## src/rtl/mips_mc_pkg.sv

```systemverilog
// Shared constants and types for the multicycle MIPS control FSM.
// The optional illegal-opcode trap is enabled by defining MIPS_MC_ILLEGAL_TRAP_EN.
package mips_mc_pkg;

  localparam int unsigned STATE_W = 4;
  localparam int unsigned CNT_W   = 32;

  // State encodings
  localparam logic [STATE_W-1:0] FETCH   = STATE_W'(0);
  localparam logic [STATE_W-1:0] DECODE  = STATE_W'(1);
  localparam logic [STATE_W-1:0] MEMADR  = STATE_W'(2);
  localparam logic [STATE_W-1:0] MEMRD   = STATE_W'(3);
  localparam logic [STATE_W-1:0] MEMWB   = STATE_W'(4);
  localparam logic [STATE_W-1:0] MEMWR   = STATE_W'(5);
  localparam logic [STATE_W-1:0] EXECUTE = STATE_W'(6);
  localparam logic [STATE_W-1:0] ALUWB   = STATE_W'(7);
  localparam logic [STATE_W-1:0] BRANCH  = STATE_W'(8);
  localparam logic [STATE_W-1:0] ADDIEX  = STATE_W'(9);
  localparam logic [STATE_W-1:0] ADDIWB  = STATE_W'(10);
  localparam logic [STATE_W-1:0] JUMP    = STATE_W'(11);
  localparam logic [STATE_W-1:0] TRAP    = STATE_W'(12);

  // Opcodes (IR[31:26])
  localparam logic [5:0] OP_RTYPE = 6'b000000;
  localparam logic [5:0] OP_LW    = 6'b100011;
  localparam logic [5:0] OP_SW    = 6'b101011;
  localparam logic [5:0] OP_ADDI  = 6'b001000;
  localparam logic [5:0] OP_BEQ   = 6'b000100;
  localparam logic [5:0] OP_J     = 6'b000010;

  // ALU operation select
  localparam logic [1:0] ALU_ADD   = 2'b00;
  localparam logic [1:0] ALU_SUB   = 2'b01;
  localparam logic [1:0] ALU_FUNCT = 2'b10;

  // ALU B operand select
  localparam logic [1:0] SRCB_REG     = 2'b00;
  localparam logic [1:0] SRCB_FOUR    = 2'b01;
  localparam logic [1:0] SRCB_IMM     = 2'b10;
  localparam logic [1:0] SRCB_IMM_SH2 = 2'b11;

  // PC source select
  localparam logic [1:0] PCSRC_ALU    = 2'b00;
  localparam logic [1:0] PCSRC_ALUOUT = 2'b01;
  localparam logic [1:0] PCSRC_JUMP   = 2'b10;

  // Raw per-state control vector, before ready gating and reset forcing
  typedef struct packed {
    logic       mem_req;
    logic       mem_w;
    logic       iord;
    logic       ir_write;
    logic       pc_write;
    logic       branch;
    logic       reg_w;
    logic       reg_dest;
    logic       mem_to_reg;
    logic       alu_src_a;
    logic [1:0] alu_src_b;
    logic [1:0] alu_op;
    logic [1:0] pc_src;
  } ctrl_t;

endpackage

```

## src/rtl/mips_mc_ctrl_if.sv

```systemverilog
// Controller <-> datapath/memory signal bundle.
// illegal_op exists only when MIPS_MC_ILLEGAL_TRAP_EN is defined.
interface mips_mc_ctrl_if;
  import mips_mc_pkg::*;

  logic [5:0]         op_code;
  logic               zero;
  logic               mem_ready;
  logic               mem_req;
  logic               mem_w;
  logic               iord;
  logic               ir_write;
  logic               pc_write;
  logic               branch;
  logic               pc_en;
  logic               reg_w;
  logic               reg_dest;
  logic               mem_to_reg;
  logic               alu_src_a;
  logic [1:0]         alu_src_b;
  logic [1:0]         alu_op;
  logic [1:0]         pc_src;
  logic [STATE_W-1:0] state;
`ifdef MIPS_MC_ILLEGAL_TRAP_EN
  logic               illegal_op;
`endif

  // Controller side
  modport master (
    input  op_code, zero, mem_ready,
    output mem_req, mem_w, iord, ir_write, pc_write, branch, pc_en,
           reg_w, reg_dest, mem_to_reg, alu_src_a, alu_src_b, alu_op,
           pc_src, state
`ifdef MIPS_MC_ILLEGAL_TRAP_EN
    , output illegal_op
`endif
  );

  // Datapath / memory side
  modport slave (
    output op_code, zero, mem_ready,
    input  mem_req, mem_w, iord, ir_write, pc_write, branch, pc_en,
           reg_w, reg_dest, mem_to_reg, alu_src_a, alu_src_b, alu_op,
           pc_src, state
`ifdef MIPS_MC_ILLEGAL_TRAP_EN
    , input illegal_op
`endif
  );

endinterface

```

## src/rtl/mips_mc_out_dec.sv

```systemverilog
// Moore output decoder: state -> raw control vector.
module mips_mc_out_dec
  import mips_mc_pkg::*;
(
  input  logic [STATE_W-1:0] state,
  output ctrl_t              ctrl
);

  // Per-state control assertions; anything not listed stays 0
  always_comb begin
    ctrl = '0;
    case (state)
      FETCH: begin
        ctrl.mem_req   = 1'b1;
        ctrl.ir_write  = 1'b1;
        ctrl.pc_write  = 1'b1;
        ctrl.alu_src_b = SRCB_FOUR;
        ctrl.alu_op    = ALU_ADD;
        ctrl.pc_src    = PCSRC_ALU;
      end
      DECODE: begin
        ctrl.alu_src_b = SRCB_IMM_SH2;
        ctrl.alu_op    = ALU_ADD;
      end
      MEMADR, ADDIEX: begin
        ctrl.alu_src_a = 1'b1;
        ctrl.alu_src_b = SRCB_IMM;
        ctrl.alu_op    = ALU_ADD;
      end
      MEMRD: begin
        ctrl.mem_req = 1'b1;
        ctrl.iord    = 1'b1;
      end
      MEMWB: begin
        ctrl.reg_w      = 1'b1;
        ctrl.mem_to_reg = 1'b1;
      end
      MEMWR: begin
        ctrl.mem_req = 1'b1;
        ctrl.mem_w   = 1'b1;
        ctrl.iord    = 1'b1;
      end
      EXECUTE: begin
        ctrl.alu_src_a = 1'b1;
        ctrl.alu_src_b = SRCB_REG;
        ctrl.alu_op    = ALU_FUNCT;
      end
      ALUWB: begin
        ctrl.reg_w    = 1'b1;
        ctrl.reg_dest = 1'b1;
      end
      ADDIWB: begin
        ctrl.reg_w = 1'b1;
      end
      BRANCH: begin
        ctrl.alu_src_a = 1'b1;
        ctrl.alu_src_b = SRCB_REG;
        ctrl.alu_op    = ALU_SUB;
        ctrl.pc_src    = PCSRC_ALUOUT;
        ctrl.branch    = 1'b1;
      end
      JUMP: begin
        ctrl.pc_write = 1'b1;
        ctrl.pc_src   = PCSRC_JUMP;
      end
      default: ctrl = '0;
    endcase
  end

endmodule

```

## src/rtl/mips_mc_ctrl.sv

```systemverilog
// Multicycle MIPS control FSM with memory-ready stalls.
// Define MIPS_MC_ILLEGAL_TRAP_EN to trap unknown opcodes in TRAP with illegal_op.
module mips_mc_ctrl
  import mips_mc_pkg::*;
(
  input  logic          clk,
  input  logic          rst,
  mips_mc_ctrl_if.master bus
);

  logic [STATE_W-1:0] state_q;
  logic [STATE_W-1:0] state_d;
  ctrl_t              dec_c;
  logic               fetch_gate_c;
  logic               ir_write_c;
  logic               pc_write_c;

  // State register
  always_ff @(posedge clk or posedge rst) begin
    if (rst) state_q <= FETCH;
    else     state_q <= state_d;
  end

  // Next-state logic
  always_comb begin
    state_d = FETCH;
    case (state_q)
      FETCH:   state_d = bus.mem_ready ? DECODE : FETCH;
      DECODE: begin
        case (bus.op_code)
          OP_LW, OP_SW: state_d = MEMADR;
          OP_RTYPE:     state_d = EXECUTE;
          OP_ADDI:      state_d = ADDIEX;
          OP_BEQ:       state_d = BRANCH;
          OP_J:         state_d = JUMP;
`ifdef MIPS_MC_ILLEGAL_TRAP_EN
          default:      state_d = TRAP;
`else
          default:      state_d = FETCH;
`endif
        endcase
      end
      MEMADR:  state_d = (bus.op_code == OP_SW) ? MEMWR : MEMRD;
      MEMRD:   state_d = bus.mem_ready ? MEMWB : MEMRD;
      MEMWR:   state_d = bus.mem_ready ? FETCH : MEMWR;
      EXECUTE: state_d = ALUWB;
      ADDIEX:  state_d = ADDIWB;
`ifdef MIPS_MC_ILLEGAL_TRAP_EN
      TRAP:    state_d = TRAP;
`endif
      default: state_d = FETCH;
    endcase
  end

  mips_mc_out_dec u_out_dec (
    .state (state_q),
    .ctrl  (dec_c)
  );

  // IR/PC loads in FETCH complete only with the memory handshake
  assign fetch_gate_c = (state_q != FETCH) | bus.mem_ready;
  assign ir_write_c   = dec_c.ir_write & fetch_gate_c & ~rst;
  assign pc_write_c   = dec_c.pc_write & fetch_gate_c & ~rst;

  // Strobes forced low during reset; selects follow the decoded state
  assign bus.mem_req    = dec_c.mem_req & ~rst;
  assign bus.mem_w      = dec_c.mem_w & ~rst;
  assign bus.ir_write   = ir_write_c;
  assign bus.pc_write   = pc_write_c;
  assign bus.branch     = dec_c.branch & ~rst;
  assign bus.pc_en      = pc_write_c | (dec_c.branch & bus.zero & ~rst);
  assign bus.reg_w      = dec_c.reg_w & ~rst;
  assign bus.iord       = dec_c.iord;
  assign bus.reg_dest   = dec_c.reg_dest;
  assign bus.mem_to_reg = dec_c.mem_to_reg;
  assign bus.alu_src_a  = dec_c.alu_src_a;
  assign bus.alu_src_b  = dec_c.alu_src_b;
  assign bus.alu_op     = dec_c.alu_op;
  assign bus.pc_src     = dec_c.pc_src;
  assign bus.state      = state_q;
`ifdef MIPS_MC_ILLEGAL_TRAP_EN
  assign bus.illegal_op = (state_q == TRAP);
`endif

endmodule

```

## src/flat_wrapper.sv

```systemverilog
// flat-port wrapper written by rule: the top's interface ports become plain ports
module mips_mc_ctrl_flat import mips_mc_pkg::*;
  (clk, rst, bus_op_code, bus_zero, bus_mem_ready, bus_mem_req, bus_mem_w, bus_iord, bus_ir_write, bus_pc_write, bus_branch, bus_pc_en, bus_reg_w, bus_reg_dest, bus_mem_to_reg, bus_alu_src_a, bus_alu_src_b, bus_alu_op, bus_pc_src, bus_state);
  mips_mc_ctrl_if bus_i ();
  input  logic clk;
  input  logic rst;
  input wire logic [$bits(bus_i.op_code)-1:0] bus_op_code;
  input wire logic [$bits(bus_i.zero)-1:0] bus_zero;
  input wire logic [$bits(bus_i.mem_ready)-1:0] bus_mem_ready;
  output wire logic [$bits(bus_i.mem_req)-1:0] bus_mem_req;
  output wire logic [$bits(bus_i.mem_w)-1:0] bus_mem_w;
  output wire logic [$bits(bus_i.iord)-1:0] bus_iord;
  output wire logic [$bits(bus_i.ir_write)-1:0] bus_ir_write;
  output wire logic [$bits(bus_i.pc_write)-1:0] bus_pc_write;
  output wire logic [$bits(bus_i.branch)-1:0] bus_branch;
  output wire logic [$bits(bus_i.pc_en)-1:0] bus_pc_en;
  output wire logic [$bits(bus_i.reg_w)-1:0] bus_reg_w;
  output wire logic [$bits(bus_i.reg_dest)-1:0] bus_reg_dest;
  output wire logic [$bits(bus_i.mem_to_reg)-1:0] bus_mem_to_reg;
  output wire logic [$bits(bus_i.alu_src_a)-1:0] bus_alu_src_a;
  output wire logic [$bits(bus_i.alu_src_b)-1:0] bus_alu_src_b;
  output wire logic [$bits(bus_i.alu_op)-1:0] bus_alu_op;
  output wire logic [$bits(bus_i.pc_src)-1:0] bus_pc_src;
  output wire logic [$bits(bus_i.state)-1:0] bus_state;
  assign bus_i.op_code = bus_op_code;
  assign bus_i.zero = bus_zero;
  assign bus_i.mem_ready = bus_mem_ready;
  assign bus_mem_req = bus_i.mem_req;
  assign bus_mem_w = bus_i.mem_w;
  assign bus_iord = bus_i.iord;
  assign bus_ir_write = bus_i.ir_write;
  assign bus_pc_write = bus_i.pc_write;
  assign bus_branch = bus_i.branch;
  assign bus_pc_en = bus_i.pc_en;
  assign bus_reg_w = bus_i.reg_w;
  assign bus_reg_dest = bus_i.reg_dest;
  assign bus_mem_to_reg = bus_i.mem_to_reg;
  assign bus_alu_src_a = bus_i.alu_src_a;
  assign bus_alu_src_b = bus_i.alu_src_b;
  assign bus_alu_op = bus_i.alu_op;
  assign bus_pc_src = bus_i.pc_src;
  assign bus_state = bus_i.state;
  mips_mc_ctrl u_core (.clk(clk), .rst(rst), .bus(bus_i));
endmodule
```

## config.mk

```make
export PLATFORM = ihp-sg13g2
export DESIGN_NAME = mips_mc_ctrl_flat
export DESIGN_NICKNAME = d
export VERILOG_FILES = /design/src/rtl/mips_mc_pkg.sv /design/src/rtl/mips_mc_ctrl_if.sv /design/src/rtl/mips_mc_out_dec.sv /design/src/rtl/mips_mc_ctrl.sv /design/src/flat_wrapper.sv
export SDC_FILE = /design/constraint.sdc
export NUM_CORES = 1
export LEC_CHECK = 0
export ABC_AREA = 1
export BUFFER_PORTS_ARGS = -buffer_cell sg13g2_buf_2
export CORE_AREA = 18 18 81 84
export DETAILED_ROUTE_END_ITERATION = 7
export DIE_AREA = 0 0 99 102
export SLEW_MARGIN = 20
export SYNTH_ARGS = -nofsm -noshare
export SYNTH_HDL_FRONTEND = slang
export SYNTH_SLANG_ARGS = --single-unit
```

## constraint.sdc

```tcl
create_clock -name clk -period 0.8 [get_ports clk]
set_clock_uncertainty 0.05 [all_clocks]
set_input_delay 0.16 -clock clk [delete_from_list [all_inputs] [get_ports clk]]
set_output_delay 0.16 -clock clk [all_outputs]
set_load 0.05 [all_outputs]
```

* Yosys cells after proc, flatten, opt, wreduce, memory -nomap -nowiden
Cells that the tools add are included.
** Storage, ports and cells
- Register bits after elaboration :: 4
- Input bits :: 10
- Output and inout port bits :: 21
- Logic and storage cells :: 58
** Operators by class
- Equal/unequal tests :: 16
- Mux-type cells :: 18
- Bitwise operators :: 13
- Reduce and logical (&&, ||, !) cells :: 10
** Operators by type and width (number)
- $pmux 4 s5 :: 2
- $pmux 4 s7 :: 1
- $eq 4x3->1 const B :: 4
- $eq 4x4->1 const B :: 4
- $eq 6x6->1 const B :: 2
- $mux 1 :: 11
- $and 1x1->1 :: 10
- $mux 3 :: 3
- $eq 4x2->1 const B :: 2
- $reduce_or 2->1 :: 4
- $eq 6x2->1 const B :: 1
- $eq 6x3->1 const B :: 1
- $eq 6x4->1 const B :: 1
- $logic_not 6->1 :: 1
- $reduce_or 3->1 :: 2
- $eq 4x1->1 const B :: 1
- $logic_not 4->1 :: 1
- $pmux 2 s2 :: 1
- $reduce_bool 4->1 :: 1
- $reduce_or 4->1 :: 1
- $or 1x1->1 :: 2
- $not 1->1 :: 1

* Depth between registers and ports, before layout
Gate-level depths: netlist of the first run.
- Depth in word-level cells :: 6
- Gate-level depth with buffers :: 7
- Gate-level depth less buffers :: 7

* Hierarchy
Synthesis of the first run repeated with hierarchy kept, for this count alone.
** Unflattened totals
- Cells, all modules :: 108
- Area total of the unflattened synthesis :: 1036.0 µm²
** By module, submodules not included
- mips_mc_ctrl :: instances 1, cells each 73, area an instance 740.3 µm², seq. area each 196.0 µm²
- mips_mc_out_dec :: instances 1, cells each 35, area an instance 295.7 µm², seq. area each 0.0 µm²

* Worst setup path before layout of the first run
No wires, ideal clock.
- Path type :: register -> output
- Start :: register u_core.state_q[2], in the netlist u_core.bus.state[2]
- End :: output port bus_reg_w
- Data arrival time :: 1403 ps
- Required time :: 590 ps
- Slack :: -813 ps
- Stages on the path, launching flop included :: 7
- Buffers on the path :: 0
- Path through :: dfrbpq_1 -> inv_1 -> nor2_1 -> inv_1 -> nor2_1 -> nor2_1 -> a21oi_1
** On the way
- Cells in the longest elaborated chain, start to end :: 4
- Elaborated cells on any way between the ends :: 6
- Classes of those cells :: 3 x eq/ne; 1 x mux; 1 x bitwise; 1 x reduce/logical
** Ends and longest elaborated chain
- from (decl) :: RTL line mips_mc_ctrl.sv:11 : logic [STATE_W-1:0] state_q;
- from (signal assigned) :: RTL line mips_mc_ctrl.sv:21 : else state_q <= state_d;
- $eq 4x3->1 or $eq 4x4->1 (tied branches) :: RTL line mips_mc_out_dec.sv:12 : case (state)
- $reduce_or 3->1 (no source line) (*)
- $mux 1 (*) :: RTL line mips_mc_out_dec.sv:12
- $and 1x1->1 (*) :: RTL line mips_mc_ctrl.sv:72 : assign bus.reg_w = dec_c.reg_w & ~rst;
- to (decl) :: RTL line flat_wrapper.sv:17 : output wire logic [$bits(bus_i.reg_w)-1:0] bus_reg_w;
Mark *: on every way between the ends. The rest lies on a longest branch, timed or not.

* Final worst setup path of the first run
- Start :: register u_core.state_q[1], in the netlist u_core.bus.state[1]
- End :: output port bus_pc_en
** On the way
- Cells in the longest elaborated chain, start to end :: 6
- Elaborated cells on any way between the ends :: 13
- Classes of those cells :: 2 x eq/ne; 2 x mux; 6 x bitwise; 3 x reduce/logical
** Ends and longest elaborated chain
- $eq 4x4->1 or $logic_not 4->1 (tied branches) :: RTL line mips_mc_out_dec.sv:12
- $reduce_or 2->1 (no source line)
- $mux 1 :: RTL line mips_mc_out_dec.sv:12
- $and 1x1->1 (2 in a row) :: RTL line mips_mc_ctrl.sv:63 : assign pc_write_c = dec_c.pc_write & fetch_gate_c & ~rst;
- $or 1x1->1 (*) :: RTL line mips_mc_ctrl.sv:71 : assign bus.pc_en = pc_write_c | (dec_c.branch & bus.zero & ~rst);
- to (decl) :: RTL line flat_wrapper.sv:16 : output wire logic [$bits(bus_i.pc_en)-1:0] bus_pc_en;
Marks and branches as above.

==> metrics.md, run 1 <==
| Metric | Value |
|---|---|
| Status | finished with violations |
| Violated checks | setup timing |
| R2R depth | 8 |
| Metal3 routed WL | 1.18 mm |
| Remaining DRCs | 0 |
| Drt first pass iters | 4 |
| Setup TNS | -4.96 ns |
| Worst Hold End | u_core.bus.state[3]$_DFF_PP0_ |
| Share of layout cells above drive strength 1 | 50.6% |
| Wirelength per Cell | 19.2 microns |
| Core area | 4010 sq um |
| Maxcap violations | 0 |
| Post-Synthesis Cell Area | 885 sq um |
| Grt ovf | 0 |
| Fmax | 874 MHz |
| Max-fanout violation count | 0 |
| PD cells | 1230 nW/um^2 |
| Final Hold Fails | 0 |
| FILL cells | 256 |
| Gate Count Post-Synth | 92 |
| Initial core utilization | 22.1% |
| First-pass GRT wire length | 5.00 mm |
| Final setup margin | -0.344 ns |
| Crit path time final | 1.14 ns |
| Final core utilization | 46.2% |
| CP Buf/Inv Count | 1 |
| Die ar. | 10,100 sq um |
| Worst r2r src | u_core.bus.state[0]$_DFF_PP0_ |
| Largest register FFs | 4 |
| Initial drt markers | 29 |
| Top post-synthesis cells by count | nand2_1 (23), nor2_1 (17), inv_1 (16), nand3_1 (9), dfrbpq_1 (4) |
| Setup-failing EPs final | 21 |
| Post-synth top area share | 22.1% |
| Number of global-route vias before repair | 809 |
| VDD IR max | 0.0145 V |
| Part of the Yosys area used for sequential elements | 22.1% |
| Main synth FF type | dfrbpq_1 |
| CP arrival | 0.93 ns |
| Die X | 99 microns |
| HP Start | bus_op_code[2] |
| Max Slew Vio Count | 0 |
| Metal4 wire length | 50 microns |
| Tap Cells | 0 |
| Antenna-violating nets left | 0 |
| Wire length on Metal2 | 1.89 mm |
| Worst flop-to-flop path endpoint | u_core.bus.state[2]$_DFF_PP0_ |
| Dpl hpwl | 2.41 mm |
| Post-synthesis sequential element count | 4 |
| Max Root-Sink Buffers | 2 |
| All-Layer GR Usage | 4.45% |
| Worst-Skew Late Latency | 0.14 ns |
| Critical-path cell list | nor2_2 > nand3_1 > a21oi_2 > nand2b_1 > buf_8 |
| Slew HR | 93.4% |
| Clk slew on worst S/H paths | 0.03 ns |
| CTS tree | built |
| Average vias per placed instance | 4.85 |
| Hold slack final | 0.222 ns |
| Final WL | 3.12 mm |
| Crit Path Max Fanout | 5 |
| Root Buffer | buf_2 |
| Synth unique cells | 17 |
| Final period util | 143% |
| Min-Delay Path Class | in -> reg |
| Worst EP required | 0.59 ns |
| R2R Setup Slk | -0.15 ns |
| Crit end category | output port |
| Hold Path Stages | 3 |
| Worst path top cell family by delay | simple AND/OR/NAND/NOR gates |
| ANT cells | 0 |
| Count of warnings emitted by yosys | 1 |
| Largest cells by area after synthesis | dfrbpq_1 (22%), nand2_1 (19%), nor2_1 (14%), inv_1 (9.8%), nand3_1 (9.2%) |
| Largest net degree at the start of global routing | 8 |
| # port buffers | 30 |
| Area delta synth->final | 109% |
| Leading area contributor after synthesis | dfrbpq_1 |
| Num CTS Buffers | 3 |
| Chip height | 102 microns |
| Crit path kind | reg -> out |
| Count leader, synth | nand2_1 |
| CP max-delay cell | dfrbpq_2 |
| CTS sink cnt | 4 |
| Pleak | 154 nW |
| Final GP Congestion | 0.492 |
| Initial antenna violation count | 0 |
| Boundary Pins | 31 |
| Max incr delay on CP | 0.21 ns |
| RSZ-0062 raised after global routing | true |
| Mapped Avg Cell Area | 9.62 sq um |
| Syn Nets | 102 |
| Rows | 17 |
| H-tree levels | 1 |
| Vias | 786 |
| Setup crit start kind | flop |
| Actual slew at the worst max-slew pin | 0.164 ns |
| Final nets | 174 |
| Hold-fix buffers, CTS | 0 |
stage by stage:
step           area, sq um  instances  total power, mW  worst slack (ns)
3_3_place_gp          1450        152             1.67            -0.156
4_1_cts               1770        162             2.12            -0.291
3_5_place_dp          1450        152             1.68            -0.190
2_1_floorplan          958         92             1.25            -0.415
6_report              1850        162             2.28            -0.344
5_1_grt               1850        162             2.39            -0.385
worst min-delay path: cells and delay by family:
family | cells | cell delay (ns)
AND/OR/NAND/NOR | 2 | 0.13
buffers and inverters | 1 | 0.07
kinds of logic after synthesis:
| family | share of synthesized area (%) |
|---|---|
| compound gates | 6.76 |
| buf+inv | 11.5 |
| simple gates | 59.6 |
| flops | 22.1 |
area by class of cell:
| type | instances | area [sq um] | share of cell area [%] |
|---|---|---|---|
| timing repair buffer | 68 | 853 | 46.0 |
| multi-input combinational | 70 | 662 | 35.7 |
| sequential | 4 | 203 | 11.0 |
| inverter | 17 | 109 | 5.87 |
| clock buffer | 3 | 27.2 | 1.47 |
where the power goes:
| group | switching (mW) | internal, mW |
|---|---|---|
| clock network | 0.0560 | 0.0733 |
| logic | 0.939 | 0.783 |
| registers | 0.0533 | 0.372 |
| total | 1.05 | 1.23 |
how the worst max path moves through the flow:
stage / cells after the start / start / endpoint / slack [ns]
finish: 5 / u_core.bus.state[1]$_DFF_PP0_ / bus_pc_en / -0.34
detailed placement: 5 / u_core.bus.state[1]$_DFF_PP0_ / bus_pc_en / -0.19
floorplan: 4 / u_core.bus.state[2]$_DFF_PP0_ / bus_pc_en / -0.42
global route: 5 / u_core.bus.state[1]$_DFF_PP0_ / bus_pc_en / -0.39
global placement: 5 / u_core.bus.state[2]$_DFF_PP0_ / bus_pc_en / -0.16
CTS: 5 / u_core.bus.state[3]$_DFF_PP0_ / bus_pc_en / -0.29
routing by layer:
| layer | share of wire [%] | track usage [%] |
|---|---|---|
| Metal3 | 38 | 5.61 |
| Metal2 | 61 | 13.0 |
| Metal4 | 1.6 | 0 |
| Metal5 | 0 | 0 |
cell usage in the layout (no fill, tap or decap), types with 3 or more instances in the layout:
cell type  synthesis  layout
nor2_1            17       6
inv_2              1       6
buf_1              1      26
buf_2              0      23
buf_4              0       4
nand2_1           23      16
inv_1             16      10
buf_8              0      18
nand2_2            0       7
nand3_1            9       9
nand2b_1           3       3
nor2_2             3      14
dfrbpq_2           0       4
nor3_1             3       3
timing repair:
action | 4_1_cts | 5_1_grt
setup buffers | 8 | 7
pin swaps | 7 | 9
endpoints found under the setup margin | 22 | 23
gates resized for setup | 38 | 18
Note: power is estimated with default switching activity, not from simulation.
==> inputs of run 2 (changes only) <==
- BUFFER_PORTS_ARGS: -buffer_cell sg13g2_buf_2 -> -buffer_cell sg13g2_buf_4
==> run 2 against run 1 <==
Against the previous run: the flow still finishes with violations (setup timing); clock power down 5%; first-iteration DRC count rose by 31%; via count grew 7.4%; setup slack got worse by 0.0024 ns; non-clock buffer count rose by 9; register-to-register slack worse by 0.05 ns; flip-flop and latch count did not move; largest cell class unchanged; sequential power hardly changed; highest routed layer unchanged.
==> metrics.md, run 2 (synthesis results as in run 1) <==
| Metric | Value |
|---|---|
| Wirelength per Cell | 20.1 microns (was 19.2 microns) |
| Core area | 4010 sq um (unchanged) |
| Num CTS Buffers | 3 (unchanged) |
| All-Layer GR Usage | 4.79% (was 4.45%) |
| Final setup margin | -0.347 ns (was -0.344 ns) |
| HP Start | bus_op_code[3] (was bus_op_code[2]) |
| CTS tree | built (unchanged) |
| Worst-Skew Late Latency | 0.14 ns (about the same) |
| Initial antenna violation count | 0 (unchanged) |
| Worst flop-to-flop path endpoint | u_core.bus.state[0]$_DFF_PP0_ (was u_core.bus.state[2]$_DFF_PP0_) |
| Pleak | 143 nW (was 154 nW) |
| Placed Instances | 151 (was 152) |
| PD cells | 1190 nW/um^2 (was 1230 nW/um^2) |
| R2R depth | 8 (unchanged) |
| Final core utilization | 52.6% (was 46.2%) |
| Final cell count without fillers | 171 (was 162) |
| Place WS | -0.169 ns (was -0.190 ns) |
| Final period util | 143% (about the same) |
| Dpl hpwl | 2.41 mm (about the same) |
| Wire length on Metal2 | 2.17 mm (was 1.89 mm) |
| Grt ovf | 0 (unchanged) |
| Max-fanout violation count | 0 (unchanged) |
| Status | finished with violations (unchanged) |
| Tap Cells | 0 (unchanged) |
| Crit end category | output port (unchanged) |
| Dpl cell area | 1610 sq um (was 1450 sq um) |
| Largest net degree at the start of global routing | 8 (unchanged) |
| Die X | 99 microns (unchanged) |
| Crit Path Max Fanout | 4 (was 5) |
| Max Used Layer | Metal4 (unchanged) |
| Setup TNS | -5.43 ns (was -4.96 ns) |
| Drt first pass iters | 4 (unchanged) |
| Fin area | 2110 sq um (was 1850 sq um) |
| Metal4 wire length | 100 microns (was 50 microns) |
| Initial core utilization | 22.1% (unchanged) |
| Number of global-route vias before repair | 818 (was 809) |
| Power Total | 2.51 mW (was 2.28 mW) |
| Metal3 routed WL | 1.18 mm (about the same) |
| Worst EP required | 0.59 ns (about the same) |
| ANT cells | 0 (unchanged) |
| Antenna-violating nets left | 0 (unchanged) |
| Remaining DRCs | 0 (unchanged) |
| Maxcap violations | 0 (unchanged) |
| Area delta synth->final | 138% (was 109%) |
| Final nets | 183 (was 174) |
| CP arrival | 0.94 ns (was 0.93 ns) |
| Root Buffer | buf_2 (unchanged) |
| # port buffers | 30 (unchanged) |
| Hold Path Stages | 3 (unchanged) |
| CTS sink cnt | 4 (unchanged) |
| First-pass GRT wire length | 5.39 mm (was 5.00 mm) |
| Max Root-Sink Buffers | 2 (unchanged) |
| Initial drt markers | 38 (was 29) |
| Final WL | 3.44 mm (was 3.12 mm) |
| Rows | 17 (unchanged) |
| Violated checks | setup timing (unchanged) |
| Share of layout cells above drive strength 1 | 53.2% (was 50.6%) |
| Worst r2r src | u_core.bus.state[3]$_DFF_PP0_ (was u_core.bus.state[0]$_DFF_PP0_) |
| R2R Setup Slk | -0.20 ns (was -0.15 ns) |
| Final Hold Fails | 0 (unchanged) |
| Hold slack final | 0.188 ns (was 0.222 ns) |
| RSZ-0062 raised after global routing | true (unchanged) |
| Setup crit start kind | flop (unchanged) |
| Chip height | 102 microns (unchanged) |
| Final GP Congestion | 0.496 (was 0.492) |
| Fmax | 872 MHz (was 874 MHz) |
| Clk slew on worst S/H paths | 0.03 ns (about the same) |
| Worst Hold End | u_core.bus.state[2]$_DFF_PP0_ (was u_core.bus.state[3]$_DFF_PP0_) |
| Slew HR | 94.4% (was 93.4%) |
| Commonest non-fill, non-tap cell in the layout | buf_1 (unchanged) |
| Largest register FFs | 4 (unchanged) |
| Crit path time final | 1.15 ns (was 1.14 ns) |
| H-tree levels | 1 (unchanged) |
| Vias | 844 (was 786) |
| Hold-fix buffers, CTS | 0 (unchanged) |
| Actual slew at the worst max-slew pin | 0.141 ns (was 0.164 ns) |
| Die ar. | 10,100 sq um (unchanged) |
| VDD IR max | 0.00815 V (was 0.0145 V) |
| Setup-failing EPs final | 21 (unchanged) |
| Min-Delay Path Class | in -> reg (unchanged) |
| Most frequent cells in the layout | buf_1 (30), buf_8 (21), buf_2 (16), nand2_1 (14), nor2_2 (13) (was buf_1 (26), buf_2 (23), buf_8 (18), nand2_1 (16), nor2_2 (14)) |
| Crit path kind | reg -> out (unchanged) |
| Boundary Pins | 31 (unchanged) |
| Max Slew Vio Count | 0 (unchanged) |
| Average vias per placed instance | 4.94 (was 4.85) |
==> run 2: changes by cell type in the layout (fill, tap and decap cells not counted), sizes merged <==
cell	change
buf	+9
==> run 2: routing by layer <==
metal | track usage (%) | vias to the layer above
Metal1 | - | 447
Metal2 | 14.0 | 367
Metal3 | 6.02 | 30
Metal4 | 0 | 0
Metal5 | 0 | -
==> run 2: power by group <==
part	total, mW	internal [mW]	switching (mW)
combinational	1.97	0.954	1.02
clock	0.122	0.0730	0.0491
sequential	0.422	0.372	0.0498
total	2.51	1.40	1.11
==> run 2: cell type report <==
class | count | area [sq um]
Fill cell | 240 | 1900
Timing Repair Buffer | 77 | 1080
Multi-Input combinational cell | 70 | 677
Sequential cell | 4 | 203
Inverter | 17 | 122
Clock buffer | 3 | 27.2
==> run 2: worst max path at each step <==
| stage | startpoint | end | slack, ns |
|---|---|---|---|
| 6_report | u_core.bus.state[2]$_DFF_PP0_ | bus_pc_en | -0.35 |
| 5_1_grt | u_core.bus.state[2]$_DFF_PP0_ | bus_alu_src_a | -0.40 |
| 3_3_place_gp | u_core.bus.state[0]$_DFF_PP0_ | bus_pc_en | -0.15 |
| 4_1_cts | u_core.bus.state[3]$_DFF_PP0_ | bus_alu_src_a | -0.29 |
| 2_1_floorplan | u_core.bus.state[2]$_DFF_PP0_ | bus_pc_en | -0.42 |
| 3_5_place_dp | u_core.bus.state[0]$_DFF_PP0_ | bus_pc_en | -0.17 |
==> run 2: worst max-delay path: stages, from the launching register on <==
cell and delay (ns):
dfrbpq_2 0.19, buf_2 0.08, nor2b_2 0.10, buf_1 0.10, nand2_2 0.06, a21oi_2 0.07, nand2b_1 0.10, buf_8 0.09
==> run 2: what timing repair did <==
| item | 4_1_cts | 5_1_grt |
|---|---|---|
| pin swaps | 12 | 14 |
| setup buffers | 19 | 8 |
| setup endpoints to repair | 21 | 25 |
| gates resized for setup | 32 | 22 |
